==> src/rtl/conv_pkg.sv <==
// rtl/conv_pkg.sv - shared types and constants for the convolution sequencer
package conv_pkg;

  typedef enum logic [1:0] {
    IDLE  = 2'd0,
    LOAD  = 2'd1,
    CONV  = 2'd2,
    FLUSH = 2'd3
  } state_t;

  localparam int FRAME_CNT_WIDTH = 8;

endpackage

==> src/rtl/load_counter.sv <==
// rtl/load_counter.sv - per-stream word counter that saturates at SIZE-1 and flags full
module load_counter #(
  parameter int SIZE  = 4,
  parameter int WIDTH = 2
) (
  input  logic             clk,
  input  logic             reset,
  input  logic             clear,
  input  logic             set_full,
  input  logic             inc,
  output logic [WIDTH-1:0] cnt,
  output logic             full
);

  localparam logic [WIDTH-1:0] LAST = WIDTH'(SIZE - 1);

  // The final word is written at LAST; full is raised instead of advancing past it.
  always_ff @(posedge clk) begin
    if (reset || clear) begin
      cnt  <= '0;
      full <= 1'b0;
    end else if (set_full) begin
      full <= 1'b1;
    end else if (inc && !full) begin
      if (cnt == LAST) begin
        full <= 1'b1;
      end else begin
        cnt <= cnt + 1'b1;
      end
    end
  end

endmodule

==> src/rtl/conv_seq_ctrl.sv <==
// rtl/conv_seq_ctrl.sv - frame sequencer: loads filter/input memories, then hands off to convolution
module conv_seq_ctrl
  import conv_pkg::*;
#(
  parameter int F_MEM_SIZE       = 4,
  parameter int X_MEM_SIZE       = 8,
  parameter int X_MEM_ADDR_WIDTH = 3,
  parameter int F_MEM_ADDR_WIDTH = 2
) (
  input  logic                        clk,
  input  logic                        reset,
  input  logic                        en,
  input  logic                        f_keep,
  input  logic                        s_valid_f,
  output logic                        s_ready_f,
  input  logic                        s_valid_x,
  output logic                        s_ready_x,
  output logic                        wr_en_f,
  output logic [F_MEM_ADDR_WIDTH-1:0] wr_addr_f,
  output logic                        wr_en_x,
  output logic [X_MEM_ADDR_WIDTH-1:0] wr_addr_x,
  output logic                        conv_start,
  input  logic                        conv_done,
  output logic                        busy,
  output logic [FRAME_CNT_WIDTH-1:0]  frame_cnt
);

  localparam logic [F_MEM_ADDR_WIDTH-1:0] F_LAST = F_MEM_ADDR_WIDTH'(F_MEM_SIZE - 1);
  localparam logic [X_MEM_ADDR_WIDTH-1:0] X_LAST = X_MEM_ADDR_WIDTH'(X_MEM_SIZE - 1);

  state_t state, next_state;

  logic                        f_full, x_full, f_loaded;
  logic [F_MEM_ADDR_WIDTH-1:0] f_cnt;
  logic [X_MEM_ADDR_WIDTH-1:0] x_cnt;
  logic                        load_entry, keep_f, f_last_acc, x_last_acc;

  assign load_entry = (next_state == LOAD) && (state != LOAD);
  assign keep_f     = f_keep && f_loaded;

  assign s_ready_f  = (state == LOAD) && !f_full;
  assign s_ready_x  = (state == LOAD) && !x_full;
  assign wr_en_f    = s_valid_f && s_ready_f;
  assign wr_en_x    = s_valid_x && s_ready_x;
  assign wr_addr_f  = f_cnt;
  assign wr_addr_x  = x_cnt;
  assign busy       = (state != IDLE);

  // Looking at the accepting word lets CONV begin the cycle right after the final accept.
  assign f_last_acc = wr_en_f && (f_cnt == F_LAST);
  assign x_last_acc = wr_en_x && (x_cnt == X_LAST);

  load_counter #(
    .SIZE  (F_MEM_SIZE),
    .WIDTH (F_MEM_ADDR_WIDTH)
  ) u_f_cnt (
    .clk      (clk),
    .reset    (reset),
    .clear    (load_entry && !keep_f),
    .set_full (load_entry && keep_f),
    .inc      (wr_en_f),
    .cnt      (f_cnt),
    .full     (f_full)
  );

  load_counter #(
    .SIZE  (X_MEM_SIZE),
    .WIDTH (X_MEM_ADDR_WIDTH)
  ) u_x_cnt (
    .clk      (clk),
    .reset    (reset),
    .clear    (load_entry),
    .set_full (1'b0),
    .inc      (wr_en_x),
    .cnt      (x_cnt),
    .full     (x_full)
  );

  always_comb begin
    next_state = state;
    case (state)
      IDLE:    if (en) next_state = LOAD;
      LOAD:    if ((f_full || f_last_acc) && (x_full || x_last_acc)) next_state = CONV;
      CONV:    if (conv_done) next_state = FLUSH;
      FLUSH:   next_state = en ? LOAD : IDLE;
      default: next_state = IDLE;
    endcase
  end

  always_ff @(posedge clk) begin
    if (reset) begin
      state      <= IDLE;
      conv_start <= 1'b0;
      frame_cnt  <= '0;
      f_loaded   <= 1'b0;
    end else begin
      state      <= next_state;
      conv_start <= (next_state == CONV);
      if (state == CONV && conv_done) frame_cnt <= frame_cnt + 1'b1;
      if (f_last_acc) f_loaded <= 1'b1;
    end
  end

endmodule

==> config.mk <==
export PLATFORM = ihp-sg13g2
export DESIGN_NAME = conv_seq_ctrl
export DESIGN_NICKNAME = d
export VERILOG_FILES = /design/src/rtl/conv_pkg.sv /design/src/rtl/load_counter.sv /design/src/rtl/conv_seq_ctrl.sv
export SDC_FILE = /design/constraint.sdc
export NUM_CORES = 1
export LEC_CHECK = 0
export BUFFER_PORTS_ARGS = -buffer_cell sg13g2_buf_2
export CAP_MARGIN = 20
export CORE_AREA = 20 20 83 86
export DETAILED_ROUTE_END_ITERATION = 16
export DIE_AREA = 0 0 103 106
export GPL_TIMING_DRIVEN = 0
export MAX_ROUTING_LAYER = Metal4
export PLACE_DENSITY = 0.74
export SETUP_SLACK_MARGIN = 0.5
export SYNTH_ARGS = -nofsm -noshare
export SYNTH_HDL_FRONTEND = slang
export SYNTH_SLANG_ARGS = --single-unit
==> constraint.sdc <==
create_clock -name clk -period 1.2 [get_ports clk]
set_input_delay 0.24 -clock clk [delete_from_list [all_inputs] [get_ports clk]]
set_output_delay 0.24 -clock clk [all_outputs]
set_load 0.05 [all_outputs]
==> impl_metrics.csv, run 1 <==
group,metric,value,unit
outcome,status,"finished, final reports clean",
cts,cts_tree,"built",
cts,path_clk_slew,0.06,ns
layout,layout_common_cells,"25 x buf_1, 22 x buf_8, 19 x tiehi",
global_routing,grtUsagemetal4,0,
detailed_routing,firstDrtPassIters,4,
yosys,yosys_warnings,1,
pwr,leakage,79.0,nW
yosys,synth-compound-area-share,0.0494,
global_routing,grt_overflow,0,
sta,fin_crit_sh,0.912,
pwr,intPower,1.04,mW
layout,drive_gt1_frac,0.420,
detailed_routing,ant_nets,0,
layout,final_common_cell,"buf_1",
cts,cts_root_buf,"buf_2",
yosys,synth-seq-cells,19,
sta,fmax,914,MHz
pwr,netSwitchingFraction,0.183,
job,max_cap_viol_count,0,
detailed_routing,drt_wl_total,4.80,mm
global_routing,grt_pass1_vias,964,
critical_path,crit_type,"register to register",
critical_path,crit_start,"state[1]",
detailed_routing,num_vias,1053,
sta,period_minus_slack,1.09,ns
sta,tightest_slew,0.193,ns
critical_path,critPathLaunchType,"register",
die,well_tap_count,0,
critical_path,r2r_end,"state[0]",
yosys,synth_cells,107,
cts,cts_sinks,19,
pwr,clock_power_share,0.202,
critical_path,timing.reg2reg.setup_slack,0.11,ns
critical_path,cp_max_fo,5,
placed_design,gp_congestion,0.631,
yosys,yosysTopAreaCellShare,0.528,
die,die_x,103,um
global_routing,grt_usage,0.0795,
cts,cts_max_level,2,
global_routing,grt.busiest_layer,"Metal2",
sta,slew-limit-headroom,0.923,
yosys,synthDistinctLibCells,26,
critical_path,worstPathArrival,1.18,ns
global_routing,metal2_usage,0.166,
pwr,vdd_drop_max,2.42,mV
yosys,synthMuxAreaShare,0.0103,
detailed_routing,drc,0,
sta,slew_violations,0,
layout,layout.nets,199,
critical_path,ff2ff_path_depth,9,
critical_path,r2r_start,"state[1]",
layout,syn2layout_area_growth,73.6,%
yosys,synthTopCellsByArea,"dfrbpq_1 53%, nor2_1 6.6%, xnor2_1 4.9%",
global_routing,grt_pass1_wl,6.56,mm
pwr,power_frac_seq,0.684,
placed_design,postPlaceCellArea,2190,um2
yosys,syn_avg_cell_area,16.5,um2
sta,setup_viol,0,
global_routing,grt_util_metal3,0.0741,
yosys,synthesis.area,1760,um2
yosys,synth_comb_area_leader,"simple AND/OR/NAND/NOR gates",
layout,stdcell_area,3060,um2
layout,num_antenna_cells,0,
die,io_pins,26,
cts,cts_buffer_depth,2,
critical_path,cp-end-kind,"register",
detailed_routing,vias_per_cell,5.46,
die,die_area,10900,um2
global_routing,grt_start_max_net_pins,9,
sta,hold_viol_final,0,
cts,insertion_delay,0.20,ns
die,die_y,106,um
critical_path,setup.worst_path.end,"state[0]",
yosys,synthSimpleGateAreaFrac,0.306,
critical_path,cp_data_required_time,1.29,ns
die,rows,16,
die,core_area,3770,um2
placed_design,portBuffers,25,
pwr,power_density,415,nW/um2
die,initial_core_util,0.467,
sta,fanout_violations,0,
hold_path,hp-class,"primary input to register",
detailed_routing,wire_per_inst,24.9,um
yosys,yosysTopAreaCell,"dfrbpq_1",
sta,rsz0062_at_grt,"true",
sta,tns,0,ns
placed_design,dp_hpwl,2.70,mm
yosys,yosysSeqAreaShare,0.528,
pwr,comb_power_share,0.114,
pwr,p_switching,232,uW
sta,finClkSkew,0.00519,ns
detailed_routing,drt_iter0_markers,105,
yosys,synth_xor_xnor_area_share,0.0659,
global_routing,antenna_found_initial,0,
cts,cts_buffers,5,
-- synthesized netlist by cell type --
library cell	n
a221oi_1	1
a21oi_1	6
or2_1	1
nand2_1	4
nand3b_1	1
nor2b_1	5
and2_1	5
tiehi	1
nand3_1	7
nand2b_1	3
nand4_1	3
inv_1	9
xor2_1	2
or3_1	1
o21ai_1	2
xnor2_1	6
dfrbpq_1	19
nor3_2	3
nor2_1	16
nor3_1	4
and3_1	1
mux2_1	1
nor4_1	2
nand2b_2	1
buf_1	2
or2_2	1
-- layer usage --
metal	vias to the layer above	share of wire	wire (um)
Metal3	43	0.36	1710
Metal1	521	-	-
Metal4	0	0.051	244
Metal2	489	0.59	2850
Metal5	-	0	0
-- through the flow --
stage	hold WS [ns]	instances	power (mW)	util	worst slack, ns
finish	0.182	193	1.27	0.811	0.105
global route	0.162	193	1.30	0.811	0.0126
CTS	0.176	179	1.25	0.736	0.106
detailed placement	0.292	152	0.971	0.579	0.110
global placement	0.286	150	0.966	0.575	0.202
floorplan	0.274	125	0.941	-	0.140
-- how the worst min path moves through the flow --
stage	from	end	slack, ns	depth (start not counted)
final	reset	state[0]	0.18	2
after global routing	reset	state[0]	0.16	2
after CTS	reset	state[0]	0.18	2
after detailed placement	f_loaded	f_loaded	0.29	2
after global placement	f_loaded	f_loaded	0.29	2
after floorplan	f_loaded	f_loaded	0.27	2
-- sequential cells by signal (all words and copies together) (netlist names) --
| name | flops |
|---|---|
| conv_start | 1 |
| f_loaded | 1 |
| frame_cnt | 8 |
| state | 2 |
| u_f_cnt.cnt | 2 |
| u_f_cnt.full | 1 |
| u_x_cnt.cnt | 3 |
| u_x_cnt.full | 1 |
-- power groups by stage --
| stage | registers, mW | clock network (mW) | logic [mW] |
|---|---|---|---|
| final | 0.868 | 0.256 | 0.145 |
| after floorplan | 0.888 | 0 | 0.0525 |
| after global routing | 0.867 | 0.283 | 0.155 |
| after global placement | 0.884 | 0 | 0.0826 |
| after CTS | 0.867 | 0.258 | 0.125 |
| after detailed placement | 0.885 | 0 | 0.0864 |
-- worst max-delay path, cell delays in order, from the launching register on --
cell and delay (ns):
dfrbpq_2 0.20, nand2b_2 0.12, buf_8 0.09, buf_1 0.08, buf_8 0.08, buf_8 0.07
a221oi_1 0.08, buf_2 0.12, or3_1 0.09, a21oi_2 0.06
-- logic make-up after synthesis --
logic type,after synthesis
buffers and inverters,11
AOI/OAI and AO/OA,9
DFF,19
muxes,1
other,1
and+or+nand+nor,58
xor gates and xnor gates,8
-- layout make-up --
| class | count | area (um2) |
|---|---|---|
| Buffer | 2 | 21.8 |
| Clock buffer | 7 | 59.9 |
| Clock inverter | 1 | 5.44 |
| Fill cell | 142 | 715 |
| Inverter | 9 | 49.0 |
| Multi-Input combinational cell | 76 | 846 |
| Sequential cell | 19 | 960 |
| Tie cell | 19 | 138 |
| Timing Repair Buffer | 60 | 980 |
-- repair_timing --
item / CTS / global route
setup buffers: 19 / 14
endpoints found under the setup margin: 38 / 38
hold buffers: 0 / 0
pin swaps: 7 / 8
gates resized for setup: 56 / 17
No activity file was read; power rests on OpenSTA's default activity.
==> run 2: changes to the inputs <==
- CAP_MARGIN: 20 -> 5
- CTS_BUF_LIST: unset -> sg13g2_buf_8
==> impl_metrics.csv, run 2 (same netlist as run 1, synthesis figures left out) <==
group,metric,value,unit
layout,num_antenna_cells,0,
sta,slew_violations,0,
die,io_pins,26,
detailed_routing,vias_per_cell,5.41,
layout,drive_gt1_frac,0.403,
layout,final_core_util,0.783,
cts,cts_sinks,19,
sta,finClkSkew,0.00257,ns
die,die_y,106,um
detailed_routing,wire_per_inst,23.3,um
job,max_cap_viol_count,0,
die,well_tap_count,0,
global_routing,grt_usage,0.0778,
layout,final_common_cell,"buf_8",
die,core_area,3770,um2
cts,path_clk_slew,0.03,ns
detailed_routing,drt_wl_total,4.33,mm
cts,cts_buffer_depth,2,
global_routing,antenna_found_initial,0,
global_routing,grt_pass1_vias,943,
sta,fin_crit_sh,0.852,
die,initial_core_util,0.467,
cts,cts_max_level,2,
pwr,leakage,80.5,nW
layout,syn2layout_area_growth,67.7,%
layout,layout_common_cells,"27 x buf_8, 20 x buf_1, 19 x tiehi",
placed_design,portBuffers,25,
cts,holdBufCountCts,0,
detailed_routing,ant_nets,0,
detailed_routing,drt-metal2-wl,2.57,mm
detailed_routing,drt_iter0_markers,94,
global_routing,grt_pass1_wl,6.42,mm
cts,cts_root_buf,"buf_8",
outcome,status,"finished, final reports clean",
layout,largest_reg_flops,8,
placed_design,dp_hpwl,2.70,mm
layout,regMostFlops,"frame_cnt",
hold_path,hp-class,"primary input to register",
die,die_area,10900,um2
placed_design,dp_slack,0.110,ns
sta,hold_viol_final,0,
placed_design,gp_congestion,0.631,
detailed_routing,num_vias,1007,
cts,cts_buffers,5,
pwr,vdd_drop_max,4.89,mV
sta,tns,0,ns
sta,setup_slack,0.177,ns
detailed_routing,metal4_length,139,um
cts,insertion_delay,0.14,ns
die,rows,16,
die,die_x,103,um
critical_path,cp_data_required_time,1.22,ns
sta,setup_viol,0,
critical_path,crit_type,"register to register",
critical_path,critPathLaunchType,"register",
layout,layout.nets,192,
critical_path,cp-end-kind,"register",
cts,cts_tree,"built",
sta,period_minus_slack,1.02,ns
critical_path,cp_max_fo,5,
critical_path,timing.reg2reg.setup_slack,0.18,ns
sta,fanout_violations,0,
detailed_routing,dr_wl_metal3,1.62,mm
sta,slew-limit-headroom,0.892,
pwr,power_density,514,nW/um2
sta,tightest_slew,0.271,ns
detailed_routing,drc,0,
global_routing,grt_start_max_net_pins,9,
sta,fmax,978,MHz
critical_path,worstPathArrival,1.05,ns
layout,largestRegisters,"frame_cnt: 8 flops, u_x_cnt.cnt: 3 flops",
global_routing,grt_overflow,0,
sta,rsz0062_at_grt,"true",
detailed_routing,firstDrtPassIters,4,
-- run 2: changes by cell type in the layout (fill, tap and decap cells not counted), sizes merged --
cell,change
inv,+2
buf,-9
-- run 2: routing by layer --
layer / track usage / vias up / part of all wire
Metal5: - / - / 0
Metal3: 0.0724 / 24 / 0.37
Metal2: 0.163 / 470 / 0.59
Metal1: - / 513 / -
Metal4: 0 / 0 / 0.032
-- run 2: cell type report --
| type | instances | area, um2 |
|---|---|---|
| plain buffers | 2 | 21.8 |
| repair buffers | 53 | 813 |
| multi-input cells | 76 | 840 |
| inverters | 9 | 49.0 |
| clock inverters | 3 | 16.3 |
| fillers | 161 | 820 |
| clock buffers | 5 | 118 |
| tie cells | 19 | 138 |
| flip-flops and latches | 19 | 958 |
-- run 2: critical path, cell delays in order (launching register included) --
cell and delay, ns:
dfrbpq_2 0.18, nand2b_2 0.12, buf_8 0.09, buf_8 0.07
buf_8 0.07, a221oi_1 0.08, buf_2 0.12, or3_1 0.11
a21oi_2 0.06
-- run 2: metrics by stage --
stage	instances	area [um2]	power [mW]	hold slack (ns)
CTS	177	2840	1.51	0.243
floorplan	125	1950	0.941	0.274
finish	186	2950	1.52	0.253
detailed placement	152	2190	0.971	0.292
global placement	150	2170	0.966	0.286
global route	186	2950	1.55	0.254
-- run 2: final timing paths --
check	depth (start not counted)	to	start
worst min-delay path	2	state[0]	reset
worst max-delay path	8	state[0]	state[1]
worst max register to register	8	state[0]	state[1]
worst min register to register	2	f_loaded	f_loaded
-- run 2: where the power goes --
part | internal [mW] | switching, mW | total, mW
clock | 0.314 | 0.182 | 0.497
combinational | 0.0709 | 0.0747 | 0.146
sequential | 0.870 | 0.00602 | 0.877
-- run 2: what timing repair did --
| action | CTS | global route |
|---|---|---|
| resized for setup | 57 | 7 |
| hold endpoints to repair | 0 | 0 |
| pin swaps | 7 | 7 |
| setup buffers | 17 | 9 |
| endpoints found under the setup margin | 37 | 36 |
==> run 3: changes to the inputs <==
--- a/config.mk
+++ b/config.mk
@@ -6,4 +6,5 @@
 export NUM_CORES = 1
 export LEC_CHECK = 0
+export ABC_AREA = 1
 export BUFFER_PORTS_ARGS = -buffer_cell sg13g2_buf_2
 export CAP_MARGIN = 5
@@ -16,4 +17,5 @@
 export PLACE_DENSITY = 0.74
 export SETUP_SLACK_MARGIN = 0.5
+export SLEW_MARGIN = 30
 export SYNTH_ARGS = -nofsm -noshare
 export SYNTH_HDL_FRONTEND = slang
==> constraint.sdc (replaced) <==
create_clock -name clk -period 1.2 [get_ports clk]
set_input_delay 0.06 -clock clk [delete_from_list [all_inputs] [get_ports clk]]
set_output_delay 0.06 -clock clk [all_outputs]
set_load 0.05 [all_outputs]
==> impl_metrics.csv, run 3 <==
group,metric,value,unit
detailed_routing,drt-metal2-wl,2.29,mm
job,max_cap_viol_count,0,
detailed_routing,dr_wl_metal3,1.47,mm
global_routing,antenna_found_initial,0,
yosys,synth_xor_xnor_area_share,0.0165,
critical_path,crit_chain,"inv_4 -> nand3_1 -> buf_2 -> buf_8 -> buf_2 -> buf_8 -> buf_8 -> nor2_2 -> nor2_2 -> nor3_2",
sta,finClkSkew,0.00221,ns
critical_path,r2r_start,"state[0]",
layout,syn2layout_area_growth,58.5,%
global_routing,grt_overflow,0,
detailed_routing,metal4_length,94,um
die,die_x,103,um
cts,cts_sinks,19,
detailed_routing,firstDrtPassIters,4,
critical_path,crit_top_cell,"buf_8",
critical_path,cp-end-kind,"register",
sta,fin_crit_sh,0.920,
yosys,synthTopCellsByArea,"dfrbpq_1 53%, nor2_1 6.6%, inv_1 5.0%",
cts,insertion_delay,0.14,ns
layout,seqCellArea,943,um2
sta,period_minus_slack,1.10,ns
detailed_routing,drt_iter0_markers,53,
critical_path,worstPathArrival,1.11,ns
placed_design,dpl.cell_count,159,
placed_design,gp_congestion,0.590,
global_routing,grt_pass1_wl,5.52,mm
yosys,synthFlopType,"dfrbpq_1",
die,io_pins,26,
yosys,synth_cells,115,
yosys,synth-compound-area-share,0.0361,
cts,cts_tree,"built",
layout,multi_input_area,807,um2
detailed_routing,ant_nets,0,
cts,path_clk_slew,0.03,ns
sta,fmax,906,MHz
critical_path,cp_max_fo,4,
layout,layout_common_cells,"29 x buf_2, 19 x tiehi, 18 x buf_1",
sta,slew_violations,0,
hold_path,hp-class,"primary input to register",
pwr,leakage,85.3,nW
sta,tightest_slew,0.243,ns
layout,final_core_util,0.738,
detailed_routing,drc,0,
sta,rsz0062_at_grt,"true",
yosys,yosysMostFrequentCell,"dfrbpq_1",
layout,largest_reg_flops,8,
yosys,syn_avg_cell_area,15.3,um2
yosys,yosys_warnings,1,
sta,hold_viol_final,0,
yosys,yosysTopAreaCell,"dfrbpq_1",
critical_path,crit_start,"state[0]",
yosys,yosysTopAreaCellShare,0.529,
critical_path,cp_data_required_time,1.21,ns
detailed_routing,drt_wl_total,3.85,mm
global_routing,grt_pass1_vias,905,
critical_path,crit_slowest_cell,"dfrbpq_2",
pwr,total_power,1.48,mW
detailed_routing,num_vias,945,
yosys,synth-seq-cells,19,
die,die_area,10900,um2
yosys,synthDistinctLibCells,23,
placed_design,dp_hpwl,2.53,mm
yosys,synth_commonest_cells,"19 x dfrbpq_1, 16 x inv_1, 16 x nor2_1",
critical_path,crit_type,"register to register",
die,well_tap_count,0,
detailed_routing,vias_per_cell,4.80,
yosys,yosysSeqAreaShare,0.529,
sta,fanout_violations,0,
hold_path,min_from,"reset",
layout,largestRegisters,"frame_cnt: 8 flops, u_x_cnt.cnt: 3 flops",
critical_path,critPathLaunchType,"register",
die,rows,16,
cts,cts_root_buf,"buf_8",
cts,cts_max_level,2,
cts,cts_buffers,5,
die,die_y,106,um
yosys,synthMuxAreaShare,0,
sta,slew-limit-headroom,0.903,
global_routing,grt_start_max_net_pins,9,
layout,final_common_cell,"buf_2",
outcome,status,"finished, final reports clean",
placed_design,portBuffers,25,
layout,num_antenna_cells,0,
cts,cts_buffer_depth,2,
die,initial_core_util,0.466,
critical_path,max_stage_delay,0.19,ns
yosys,synthSimpleGateAreaFrac,0.345,
detailed_routing,wire_per_inst,19.5,um
sta,setup_viol,0,
layout,layout.nets,203,
layout,drive_gt1_frac,0.472,
layout,regMostFlops,"frame_cnt",
yosys,synthesis.area,1760,um2
global_routing,grt_usage,0.0677,
pwr,power_density,531,nW/um2
pwr,vdd_drop_max,4.47,mV
die,core_area,3770,um2
yosys,synth_comb_area_leader,"simple AND/OR/NAND/NOR gates",
layout,num-fill-cells,164,
layout,stdcell_count,197,
-- run 3: where the power goes --
part / switching, mW / total (mW) / internal, mW
Combinational: 0.0694 / 0.124 / 0.0547
Sequential: 0.00434 / 0.873 / 0.869
Clock: 0.169 / 0.483 / 0.314
-- run 3: cells by family (layout without fill, tap and decap cells) --
| kind of cell | count (synthesis) | count (layout) |
|---|---|---|
| AOI/OAI and AO/OA | 7 | 7 |
| DFF | 19 | 19 |
| and+or+nand+nor | 66 | 66 |
| xor gates and xnor gates | 2 | 2 |
| buffers and inverters | 20 | 84 |
| other | 1 | 19 |
-- run 3: area by class of cell --
cell class                 instances  area share
buffer                             2     0.00586
clock buffer                       5      0.0423
clock inverter                     3     0.00586
inverter                          18      0.0430
multi-input combinational         75       0.290
sequential                        19       0.339
tie                               19      0.0495
timing repair buffer              56       0.225
-- run 3: path summary, 6_finish.rpt --
| path | end | slack, ns | cells after the start |
|---|---|---|---|
| hold reg to reg | f_loaded | 0.29 | 2 |
| hold / removal | f_loaded | 0.15 | 3 |
| setup / recovery | frame_cnt[1] | 0.1 | 10 |
| setup reg to reg | frame_cnt[1] | 0.1 | 10 |
-- run 3: metal layers --
layer	vias to the layer above	global-route usage	share of wire
Metal5	-	-	0
Metal4	0	0	0.024
Metal3	20	0.0671	0.38
Metal2	401	0.136	0.59
Metal1	524	-	-
-- run 3: stage by stage --
step / area (um2) / setup TNS [ns] / setup slack [ns] / hold slack, ns
2_1_floorplan: 1920 / -0.179 / -0.0449 / 0.199
3_3_place_gp: 2150 / 0 / 0.115 / 0.283
3_5_place_dp: 2160 / 0 / 0.0728 / 0.281
4_1_cts: 2570 / 0 / 0.153 / 0.143
5_1_grt: 2790 / 0 / 0.0258 / 0.159
6_report: 2790 / 0 / 0.0965 / 0.146
-- run 3: worst max-delay path, delay by kind of cell, from the launching register on --
kind,cells,cell delay (ns)
buffers and inverters,6,0.46
flip-flops,1,0.19
AND/OR/NAND/NOR,4,0.32
-- run 3: repair_timing --
item / CTS / global route
resized for setup: 25 / 27
setup buffers: 22 / 8
hold buffers: 0 / 0
pin swaps: 13 / 12
setup endpoints to repair: 23 / 24
